<file path="config.mk">
export PLATFORM = asap7
export DESIGN_NAME = rom_burst_arbiter_flat
export DESIGN_NICKNAME = d
export VERILOG_FILES = /design/src/rtl/rom_burst_arbiter_if.sv /design/src/rtl/rom_burst_arbiter.sv /design/src/flat_wrapper.sv
export SDC_FILE = /design/constraint.sdc
export NUM_CORES = 1
export LEC_CHECK = 0
export ABC_AREA = 1
export BUFFER_PORTS_ARGS = -buffer_cell BUFx2_ASAP7_75t_R
export CAP_MARGIN = 40
export CORE_AREA = 0.8 0.8 12.5 6.9
export CORNER = BC
export CTS_BUF_LIST = BUFx16f_ASAP7_75t_R
export CTS_CLUSTER_SIZE = 20
export DETAILED_ROUTE_END_ITERATION = 10
export DIE_AREA = 0 0 13.3 7.7
export HOLD_SLACK_MARGIN = 12.0
export PLACE_DENSITY = 0.81
export REMOVE_ABC_BUFFERS = 1
export SLEW_MARGIN = 20
export SYNTH_ARGS = -nofsm -noshare
export SYNTH_HDL_FRONTEND = slang
export SYNTH_SLANG_ARGS = --single-unit
</file>
<file path="constraint.sdc">
# times in ps, capacitances in fF
create_clock -name clk -period 350 [get_ports clk]
set_clock_uncertainty 20 [all_clocks]
set_input_delay 70 -clock clk [delete_from_list [all_inputs] [get_ports clk]]
set_output_delay 70 -clock clk [all_outputs]
set_load 3 [all_outputs]
</file>
<file path="src/rtl/rom_burst_arbiter_if.sv">
// Bus bundle between the burst arbiter, its two clients and the shared ROM.
// The master modport is the client/ROM side; the slave modport is the arbiter.
interface rom_burst_arbiter_if #(
    parameter int ADDR_W = 8,
    parameter int DATA_W = 8,
    parameter int LEN_W  = 4
);
    logic [1:0]        req;
    logic [ADDR_W-1:0] req_addr0;
    logic [LEN_W-1:0]  req_len0;
    logic [ADDR_W-1:0] req_addr1;
    logic [LEN_W-1:0]  req_len1;
    logic [1:0]        ack;
    logic [ADDR_W-1:0] rom_addr;
    logic              rom_read_en;
    logic              rom_ce;
    logic [DATA_W-1:0] rom_data;
    logic              rsp_valid;
    logic [DATA_W-1:0] rsp_data;
    logic              rsp_id;
    logic              rsp_last;
    logic              busy;

    modport master (
        output req, req_addr0, req_len0, req_addr1, req_len1, rom_data,
        input  ack, rom_addr, rom_read_en, rom_ce,
        input  rsp_valid, rsp_data, rsp_id, rsp_last, busy
    );

    modport slave (
        input  req, req_addr0, req_len0, req_addr1, req_len1, rom_data,
        output ack, rom_addr, rom_read_en, rom_ce,
        output rsp_valid, rsp_data, rsp_id, rsp_last, busy
    );
endinterface

</file>
<file path="src/rtl/rom_burst_arbiter.sv">
// Round-robin burst arbiter sharing one asynchronous-read ROM between two
// requesters. Every output is a flop; ROM data is captured one cycle after
// the address is presented and returned tagged with the owning requester.
//
// state  | meaning
// -------+-------------------------------------------------------------
// S_IDLE | ROM parked (ce/read_en low); waiting for a request
// S_READ | burst in flight; ROM driven at start+cnt, one beat per cycle
module rom_burst_arbiter #(
    parameter int ADDR_W = 8,
    parameter int DATA_W = 8,
    parameter int LEN_W  = 4
) (
    input logic               clk,
    input logic               rst_n,
    rom_burst_arbiter_if.slave bus
);
    // One extra bit so a length field of 0 can hold 2^LEN_W beats.
    localparam int CNT_W = LEN_W + 1;

    typedef enum logic {S_IDLE = 1'b0, S_READ = 1'b1} state_t;

    state_t            r_state;
    state_t            w_state_nxt;

    logic              r_ptr;
    logic              r_win;
    logic [ADDR_W-1:0] r_start;
    logic [CNT_W-1:0]  r_len;
    logic [CNT_W-1:0]  r_cnt;
    logic [1:0]        r_ack;
    logic [ADDR_W-1:0] r_rom_addr;
    logic              r_rom_en;
    logic              r_rsp_valid;
    logic [DATA_W-1:0] r_rsp_data;
    logic              r_rsp_id;
    logic              r_rsp_last;

    logic              w_req_any;
    logic              w_win;
    logic [ADDR_W-1:0] w_addr_sel;
    logic [LEN_W-1:0]  w_len_raw;
    logic [CNT_W-1:0]  w_len_sel;
    logic [CNT_W-1:0]  w_cnt_inc;
    logic              w_is_last;
    logic [ADDR_W-1:0] w_next_addr;

    logic              w_ptr_nxt;
    logic              w_win_nxt;
    logic [ADDR_W-1:0] w_start_nxt;
    logic [CNT_W-1:0]  w_len_nxt;
    logic [CNT_W-1:0]  w_cnt_nxt;
    logic [1:0]        w_ack_nxt;
    logic [ADDR_W-1:0] w_rom_addr_nxt;
    logic              w_rom_en_nxt;
    logic              w_rsp_valid_nxt;
    logic [DATA_W-1:0] w_rsp_data_nxt;
    logic              w_rsp_id_nxt;
    logic              w_rsp_last_nxt;

    // Winner selection and burst address/length arithmetic.
    always_comb begin
        w_req_any   = |bus.req;
        w_win       = (bus.req == 2'b10) ? 1'b1 :
                      (bus.req == 2'b01) ? 1'b0 : r_ptr;
        w_addr_sel  = w_win ? bus.req_addr1 : bus.req_addr0;
        w_len_raw   = w_win ? bus.req_len1  : bus.req_len0;
        w_len_sel   = {~|w_len_raw, w_len_raw};
        w_cnt_inc   = r_cnt + CNT_W'(1);
        w_is_last   = (r_cnt == (r_len - CNT_W'(1)));
        w_next_addr = r_start + ADDR_W'(w_cnt_inc);
    end

    // State register.
    always_ff @(posedge clk or negedge rst_n) begin
        if (!rst_n) r_state <= S_IDLE;
        else        r_state <= w_state_nxt;
    end

    // Next-state decode.
    always_comb begin
        w_state_nxt = r_state;
        case (r_state)
            S_IDLE:  if (w_req_any) w_state_nxt = S_READ;
            S_READ:  if (w_is_last) w_state_nxt = S_IDLE;
            default: w_state_nxt = S_IDLE;
        endcase
    end

    // Next values for the registered outputs and burst bookkeeping.
    always_comb begin
        w_ptr_nxt       = r_ptr;
        w_win_nxt       = r_win;
        w_start_nxt     = r_start;
        w_len_nxt       = r_len;
        w_cnt_nxt       = r_cnt;
        w_ack_nxt       = 2'b00;
        w_rom_addr_nxt  = r_rom_addr;
        w_rom_en_nxt    = r_rom_en;
        w_rsp_valid_nxt = 1'b0;
        w_rsp_data_nxt  = r_rsp_data;
        w_rsp_id_nxt    = r_rsp_id;
        w_rsp_last_nxt  = 1'b0;
        case (r_state)
            S_IDLE: begin
                if (w_req_any) begin
                    w_win_nxt      = w_win;
                    w_start_nxt    = w_addr_sel;
                    w_len_nxt      = w_len_sel;
                    w_cnt_nxt      = '0;
                    w_ack_nxt      = w_win ? 2'b10 : 2'b01;
                    w_rom_addr_nxt = w_addr_sel;
                    w_rom_en_nxt   = 1'b1;
                end
            end
            S_READ: begin
                w_rsp_data_nxt  = bus.rom_data;
                w_rsp_valid_nxt = 1'b1;
                w_rsp_id_nxt    = r_win;
                w_rsp_last_nxt  = w_is_last;
                w_cnt_nxt       = w_cnt_inc;
                w_rom_addr_nxt  = w_next_addr;
                if (w_is_last) begin
                    w_rom_en_nxt   = 1'b0;
                    w_rom_addr_nxt = '0;
                    w_ptr_nxt      = ~r_win;
                end
            end
            default: ;
        endcase
    end

    // Output and datapath registers.
    always_ff @(posedge clk or negedge rst_n) begin
        if (!rst_n) begin
            r_ptr       <= 1'b0;
            r_win       <= 1'b0;
            r_start     <= '0;
            r_len       <= '0;
            r_cnt       <= '0;
            r_ack       <= 2'b00;
            r_rom_addr  <= '0;
            r_rom_en    <= 1'b0;
            r_rsp_valid <= 1'b0;
            r_rsp_data  <= '0;
            r_rsp_id    <= 1'b0;
            r_rsp_last  <= 1'b0;
        end else begin
            r_ptr       <= w_ptr_nxt;
            r_win       <= w_win_nxt;
            r_start     <= w_start_nxt;
            r_len       <= w_len_nxt;
            r_cnt       <= w_cnt_nxt;
            r_ack       <= w_ack_nxt;
            r_rom_addr  <= w_rom_addr_nxt;
            r_rom_en    <= w_rom_en_nxt;
            r_rsp_valid <= w_rsp_valid_nxt;
            r_rsp_data  <= w_rsp_data_nxt;
            r_rsp_id    <= w_rsp_id_nxt;
            r_rsp_last  <= w_rsp_last_nxt;
        end
    end

    // ce and read_en share one flop so they can never disagree.
    assign bus.ack         = r_ack;
    assign bus.rom_addr    = r_rom_addr;
    assign bus.rom_read_en = r_rom_en;
    assign bus.rom_ce      = r_rom_en;
    assign bus.rsp_valid   = r_rsp_valid;
    assign bus.rsp_data    = r_rsp_data;
    assign bus.rsp_id      = r_rsp_id;
    assign bus.rsp_last    = r_rsp_last;
    assign bus.busy        = (r_state == S_READ);
endmodule

</file>
<file path="src/flat_wrapper.sv">
// flat-port wrapper written by rule: the top's interface ports become plain ports
module rom_burst_arbiter_flat 
#(
    parameter int ADDR_W = 8,
    parameter int DATA_W = 8,
    parameter int LEN_W  = 4
)
  (clk, rst_n, bus_req, bus_req_addr0, bus_req_len0, bus_req_addr1, bus_req_len1, bus_rom_data, bus_ack, bus_rom_addr, bus_rom_read_en, bus_rom_ce, bus_rsp_valid, bus_rsp_data, bus_rsp_id, bus_rsp_last, bus_busy);
  rom_burst_arbiter_if #(.ADDR_W(ADDR_W), .DATA_W(DATA_W), .LEN_W(LEN_W)) bus_i ();
  input logic clk;
  input logic rst_n;
  input wire logic [$bits(bus_i.req)-1:0] bus_req;
  input wire logic [$bits(bus_i.req_addr0)-1:0] bus_req_addr0;
  input wire logic [$bits(bus_i.req_len0)-1:0] bus_req_len0;
  input wire logic [$bits(bus_i.req_addr1)-1:0] bus_req_addr1;
  input wire logic [$bits(bus_i.req_len1)-1:0] bus_req_len1;
  input wire logic [$bits(bus_i.rom_data)-1:0] bus_rom_data;
  output wire logic [$bits(bus_i.ack)-1:0] bus_ack;
  output wire logic [$bits(bus_i.rom_addr)-1:0] bus_rom_addr;
  output wire logic [$bits(bus_i.rom_read_en)-1:0] bus_rom_read_en;
  output wire logic [$bits(bus_i.rom_ce)-1:0] bus_rom_ce;
  output wire logic [$bits(bus_i.rsp_valid)-1:0] bus_rsp_valid;
  output wire logic [$bits(bus_i.rsp_data)-1:0] bus_rsp_data;
  output wire logic [$bits(bus_i.rsp_id)-1:0] bus_rsp_id;
  output wire logic [$bits(bus_i.rsp_last)-1:0] bus_rsp_last;
  output wire logic [$bits(bus_i.busy)-1:0] bus_busy;
  assign bus_i.req = bus_req;
  assign bus_i.req_addr0 = bus_req_addr0;
  assign bus_i.req_len0 = bus_req_len0;
  assign bus_i.req_addr1 = bus_req_addr1;
  assign bus_i.req_len1 = bus_req_len1;
  assign bus_i.rom_data = bus_rom_data;
  assign bus_ack = bus_i.ack;
  assign bus_rom_addr = bus_i.rom_addr;
  assign bus_rom_read_en = bus_i.rom_read_en;
  assign bus_rom_ce = bus_i.rom_ce;
  assign bus_rsp_valid = bus_i.rsp_valid;
  assign bus_rsp_data = bus_i.rsp_data;
  assign bus_rsp_id = bus_i.rsp_id;
  assign bus_rsp_last = bus_i.rsp_last;
  assign bus_busy = bus_i.busy;
  rom_burst_arbiter #(.ADDR_W(ADDR_W), .DATA_W(DATA_W), .LEN_W(LEN_W)) u_core (.clk(clk), .rst_n(rst_n), .bus(bus_i));
endmodule
</file>
After elaboration in Yosys (flattened, before gate mapping) --
Cells that the tools add are included.
Storage, ports and cells: bits of input ports 36, register bits 43, output and inout port bits 24, word-level logic and storage cells 49, memories kept 0, bits in writable memories 0, bits in read-only memories 0, latch bits 0
Operators by class: reduce and logical (&&, ||, !) cells 6, multiply operators 0, bitwise gates (word level) 2, add/subtract/negate cells 3, mux-type cells 20, $lt $le $gt $ge 0, divide/modulo/power cells 0, shift-type cells 0, equality and inequality tests 5
Operators by type and width (count):
- 2-to-1 mux 8 bit | 3
- case mux 8 bit (2 select lines) | 1
- case mux 5 bit (2 select lines) | 1
- adder 8 x 5 -> 8 bit | 1
- 2-to-1 mux 1 bit | 8
- 2-to-1 mux 2 bit | 3
- AND reduction 2 bit | 3
- adder 5 x 1 -> 5 bit, second input constant | 1
- == test 5 bit | 1
- 2-to-1 mux 5 bit | 1
- subtractor 5 x 1 -> 5 bit, second input constant | 1
- 2-to-1 mux 4 bit | 1
- case mux 1 bit (2 select lines) | 2
- OR reduction 4 bit | 1
- == test 2 x 1 -> 1 bit, second input constant | 1
- == test 2 bit, second input constant | 1
- != test 2 x 1 -> 1 bit, second input constant | 1
- != test 2 bit, second input constant | 1
- inverter 1 bit | 2
- OR reduction 2 bit | 1
- zero test 1 bit | 1

Logic depth before layout (Yosys ltp) --
depth in word-level cells 6, depth in mapped cells 13, depth with buffers taken out 12

Least setup slack after synthesis --
No wires, ideal clock.
kind register -> register, start point register u_core.r_cnt[1], end point register u_core.r_rom_addr[6] (netlist: u_core.bus.rom_addr[6]), clock period less this slack 268.1 ps, setup time 14.9 ps, slack 81.9 ps, buffers on the path 0, data required time 315.1 ps, stages on the path, launching flop included 12, arrival 233.2 ps, path through DFFASRHQNx1 -> XOR2x2 -> FAx1 -> INVx1 -> FAx1 -> INVx1 -> NAND3x1 -> AOI21x1 -> NAND2x2 -> AND2x2 -> NAND2x1 -> AOI21x1
On the way: cells in the longest elaborated chain, start to end 4, elaborated cells between the ends (all ways) 5, classes of those cells 2 x add/sub; 1 x eq/ne; 2 x mux
Ends and longest elaborated chain:
- start: declaration | line rom_burst_arbiter.sv:30 | logic [CNT_W-1:0] r_cnt;
- start signal: assignment | line rom_burst_arbiter.sv:153 | r_cnt <= w_cnt_nxt;
- adder 5 x 1 -> 5 bit | line rom_burst_arbiter.sv:69 | w_cnt_inc = r_cnt + CNT_W'(1);
- adder 8 x 5 -> 8 bit | line rom_burst_arbiter.sv:71 | w_next_addr = r_start + ADDR_W'(w_cnt_inc);
- 2-to-1 mux 8 bit (*) | line rom_burst_arbiter.sv:123 | if (w_is_last) begin
- case mux 8 bit (2 select lines) (*) | line rom_burst_arbiter.sv:104 | case (r_state)
- end signal: assignment | line rom_burst_arbiter.sv:155 | r_rom_addr <= w_rom_addr_nxt;
- end: declaration | line rom_burst_arbiter.sv:32 | logic [ADDR_W-1:0] r_rom_addr;
Mark *: on every way between the ends. The rest lies on a longest branch, timed or not. A chain may end at the register's enable or synchronous reset.

Worst setup path after layout --
start point register u_core.r_cnt[0], end point register u_core.r_rom_addr[6] (netlist: u_core.bus.rom_addr[6])
The elaborated chain is that of the path after synthesis.

==> results.md <==
- Outcome: finished, final reports clean
- Worst Setup SP: u_core.r_cnt[0]
- CP max stage cell: DFFASRHQNx1
- Worst hold endpoint: u_core.bus.rom_addr[3]
- Initial DRT Pass Iterations: 4
- Area delta synth->final: 22.9%
- GRT Max-Usage Layer: M2
- CTS Buffer Depth: 2
- DP Worst Slack: 55.0 ps
- Die height: 7.70 µm
- Required time of the critical path: 347 ps
- Clock Sink Count: 43
- Cells after DPL: 418
- Register area: 16.3 µm²
- MaxCap Viol Count: 0
- Pin count of the biggest net entering global routing: 44
- RSZ-0062 raised after global routing: no
- DPL Wire Length: 500 µm
- Filler cells: 394
- Worst R2R Start: u_core.r_cnt[0]
- Avg WL per Cell: 1.51 µm
- Post-CTS setup buffer count: 0
- Ys Warns: 1
- WL final: 645 µm
- First-pass GRT wire length: 1080 µm
- Maximum VDD drop: 8.36 mV
- Min Tclk post-route: 299 ps
- DIE WIDTH: 13.3 µm
- Final #Nets: 419
- Root Driver: BUFx16f
- TNS Setup: 0 ps
- Gpl congestion: 0.554
- Initial DRC count: 44
- Hold depth: 1
- Flop and latch count out of synthesis: 43
- # hold bufs at CTS: 0
- Multi-input logic area: 17.2 µm²
- Fmax: 3340 MHz
- Grt total ovfl: 0
- TritonCTS buffer count: 5
- Post-DRT Antenna Nets: 0
- Worst skew pair latency: 32 ps
- I/O Buffers: 59
- Vias: 2557
- IO Pins: 60
- Register area share after synthesis: 43.6%
- R2R Setup Slk: 51 ps
- CP arrival: 296 ps
- CP most frequent cell: INVx1
- Final Hold Viols: 0
- Startpoint Class: register
- Via-to-Cell Ratio: 6.00
- Vias in the first global route: 2476
- M2 GRT Util: 20.0%
- Final Non-Filler Cells: 426
- Antenna Cells: 0
- Leakage Power: 21.9 nW
- Pins Over Slew Limit: 0
- Critical path peak fanout: 7
- Core area: 69.3 µm²
- Drc violations: 0
- Least-Margin Pin Slew: 146 ps
- H-tree levels: 2
- Mapped Area: 37.4 µm²
- Cell-by-cell trace of the critical path: INVx1 -> NOR2x1 -> FAx1 -> INVx1 -> FAx1 -> INVx1 -> NAND3x1 -> AOI21x1 -> NAND2x2 -> AND2x2 -> NAND2x1 -> AOI21x1
- Crit end category: register
- FP Rows: 22
- M3 global-route usage: 15.2%
- Largest stage delay, worst path: 65 ps
- Initial Util: 54.0%
- Final WS setup: 50.5 ps
- Period utilisation layout: 85.6%
- Setup Crit Path Kind: reg -> reg
- GRT M4 Usage: 2.81%
- Hold path start: u_core.bus.rom_addr[3]
- Worst slew margin: 54.3%
- Post_cts resized: 0
- Mapped Cells: 281
- FF-to-FF path depth: 12
- Die ar.: 102 µm²
- CTS clock-pin slew for the worst setup and hold paths: 9 ps
- Gr usage total: 8.26%
- CTS tree: built
- Yosys cell types: 33
- Worst Hold Class: reg -> reg
- Syn Area/Cell: 0.133 µm²
- Final Setup Violations: 0
- End of the worst register-to-register path: u_core.bus.rom_addr[6]
- Share of layout cells above drive strength 1: 27.7%
- Power Density: 27300 nW/µm²
- Total Power: 1.26 mW
## metal layers
metal	part of all wire [%]	wire length [µm]
M2	42	272
M3	42	274
M4	11	74
M5	3.7	24
M6	0	0
M7	0	0
## cell usage in the layout, fill, tap and decap left out, drive strengths merged, types with 5 or more instances in the layout
cell	n
OAI21	6
INV	66
DFFASRHQN	43
AND2	12
AO21	38
NAND2	9
NOR2	42
TIEHI	43
NAND3	5
AOI21	15
BUF	67
OA21	7
## final cells by class
| type | count | area share, % |
|---|---|---|
| tie | 43 | 4.09 |
| clock buffer | 5 | 3.49 |
| inverter | 63 | 6.38 |
| timing repair buffer | 62 | 9.93 |
| clock inverter | 3 | 0.412 |
| multi-input combinational | 163 | 37.4 |
| tap | 44 | 2.79 |
| sequential | 43 | 35.5 |
## worst max-delay path by stage
stage          slack [ps]                      to  cells past startpoint
2_1_floorplan          29            u_core.r_win                      5
3_3_place_gp           62  u_core.bus.rom_addr[6]                     12
3_5_place_dp           55  u_core.bus.rom_addr[6]                     12
4_1_cts                50  u_core.bus.rom_addr[6]                     12
5_1_grt                38  u_core.bus.rom_addr[6]                     12
6_report               51  u_core.bus.rom_addr[6]                     12
## cells by family after synthesis
group	share of synthesized area (%)
other	0.117
adders and majority gates	1.44
AOI/OAI and AO/OA	21.8
and+or+nand+nor	19.7
xor gates and xnor gates	3.00
buffers and inverters	10.3
DFF	43.6
## through the flow
step	cell area, µm²	util [%]	hold slack, ps
6_report	46.0	66.3	20.2
4_1_cts	46.0	66.3	20.0
3_3_place_gp	44.2	63.7	19.6
2_1_floorplan	38.3	-	18.3
3_5_place_dp	44.2	63.7	19.5
5_1_grt	46.0	66.3	21.4
## power by group
group	leakage [nW]	total [mW]	switching, mW	internal (mW)
sequential	4.98	0.369	0.0710	0.298
clock	1.74	0.208	0.0745	0.133
combinational	15.2	0.678	0.381	0.297
## flip-flops by register name, summed over array words and instances, names as in the netlist
name,flops
u_core.bus.ack,2
u_core.bus.busy,1
u_core.bus.rom_addr,8
u_core.bus.rom_ce,1
u_core.bus.rsp_data,8
u_core.bus.rsp_id,1
u_core.bus.rsp_last,1
u_core.bus.rsp_valid,1
u_core.r_cnt,5
u_core.r_len,5
u_core.r_ptr,1
u_core.r_start,8
u_core.r_win,1
## synthesized netlist by cell type
library cell,number,area (µm²)
INVx1,58,2.54
DFFASRHQNx1,43,16.3
NOR2x1,40,3.50
AO21x1,38,3.32
AOI21x1,15,1.75
AND2x2,12,1.05
BUFx2,8,0.583
NAND2x1,8,0.700
OA21x2,7,0.714
OAI21x1,6,0.700
AND3x1,4,0.350
AOI22x1,4,0.583
NAND3x1,4,0.642
XNOR2x2,4,0.642
AO22x1,3,0.394
XOR2x2,3,0.481
AO32x1,2,0.233
BUFx3,2,0.175
FAx1,2,0.408
INVx2,2,0.117
NOR2x2,2,0.292
NOR3x1,2,0.321
OAI22x1,2,0.292
AOI211x1,1,0.175
BUFx6f,1,0.146
INVx3,1,0.0729
INVx4,1,0.0875
INVx6,1,0.117
MAJx2,1,0.131
NAND2x2,1,0.146
NAND3x2,1,0.292
OR2x2,1,0.0875
TIEHIx1,1,0.0437
## critical path, delay by kind of cell (launching register included)
kind / cells / cell delay [ps]
adder cells (fa/ha/maj): 2 / 40
flip-flops: 1 / 65
AND/OR/NAND/NOR: 5 / 71
AO/OA/AOI/OAI: 2 / 29
buffers and inverters: 3 / 57
(Power assumes the default switching activity.)
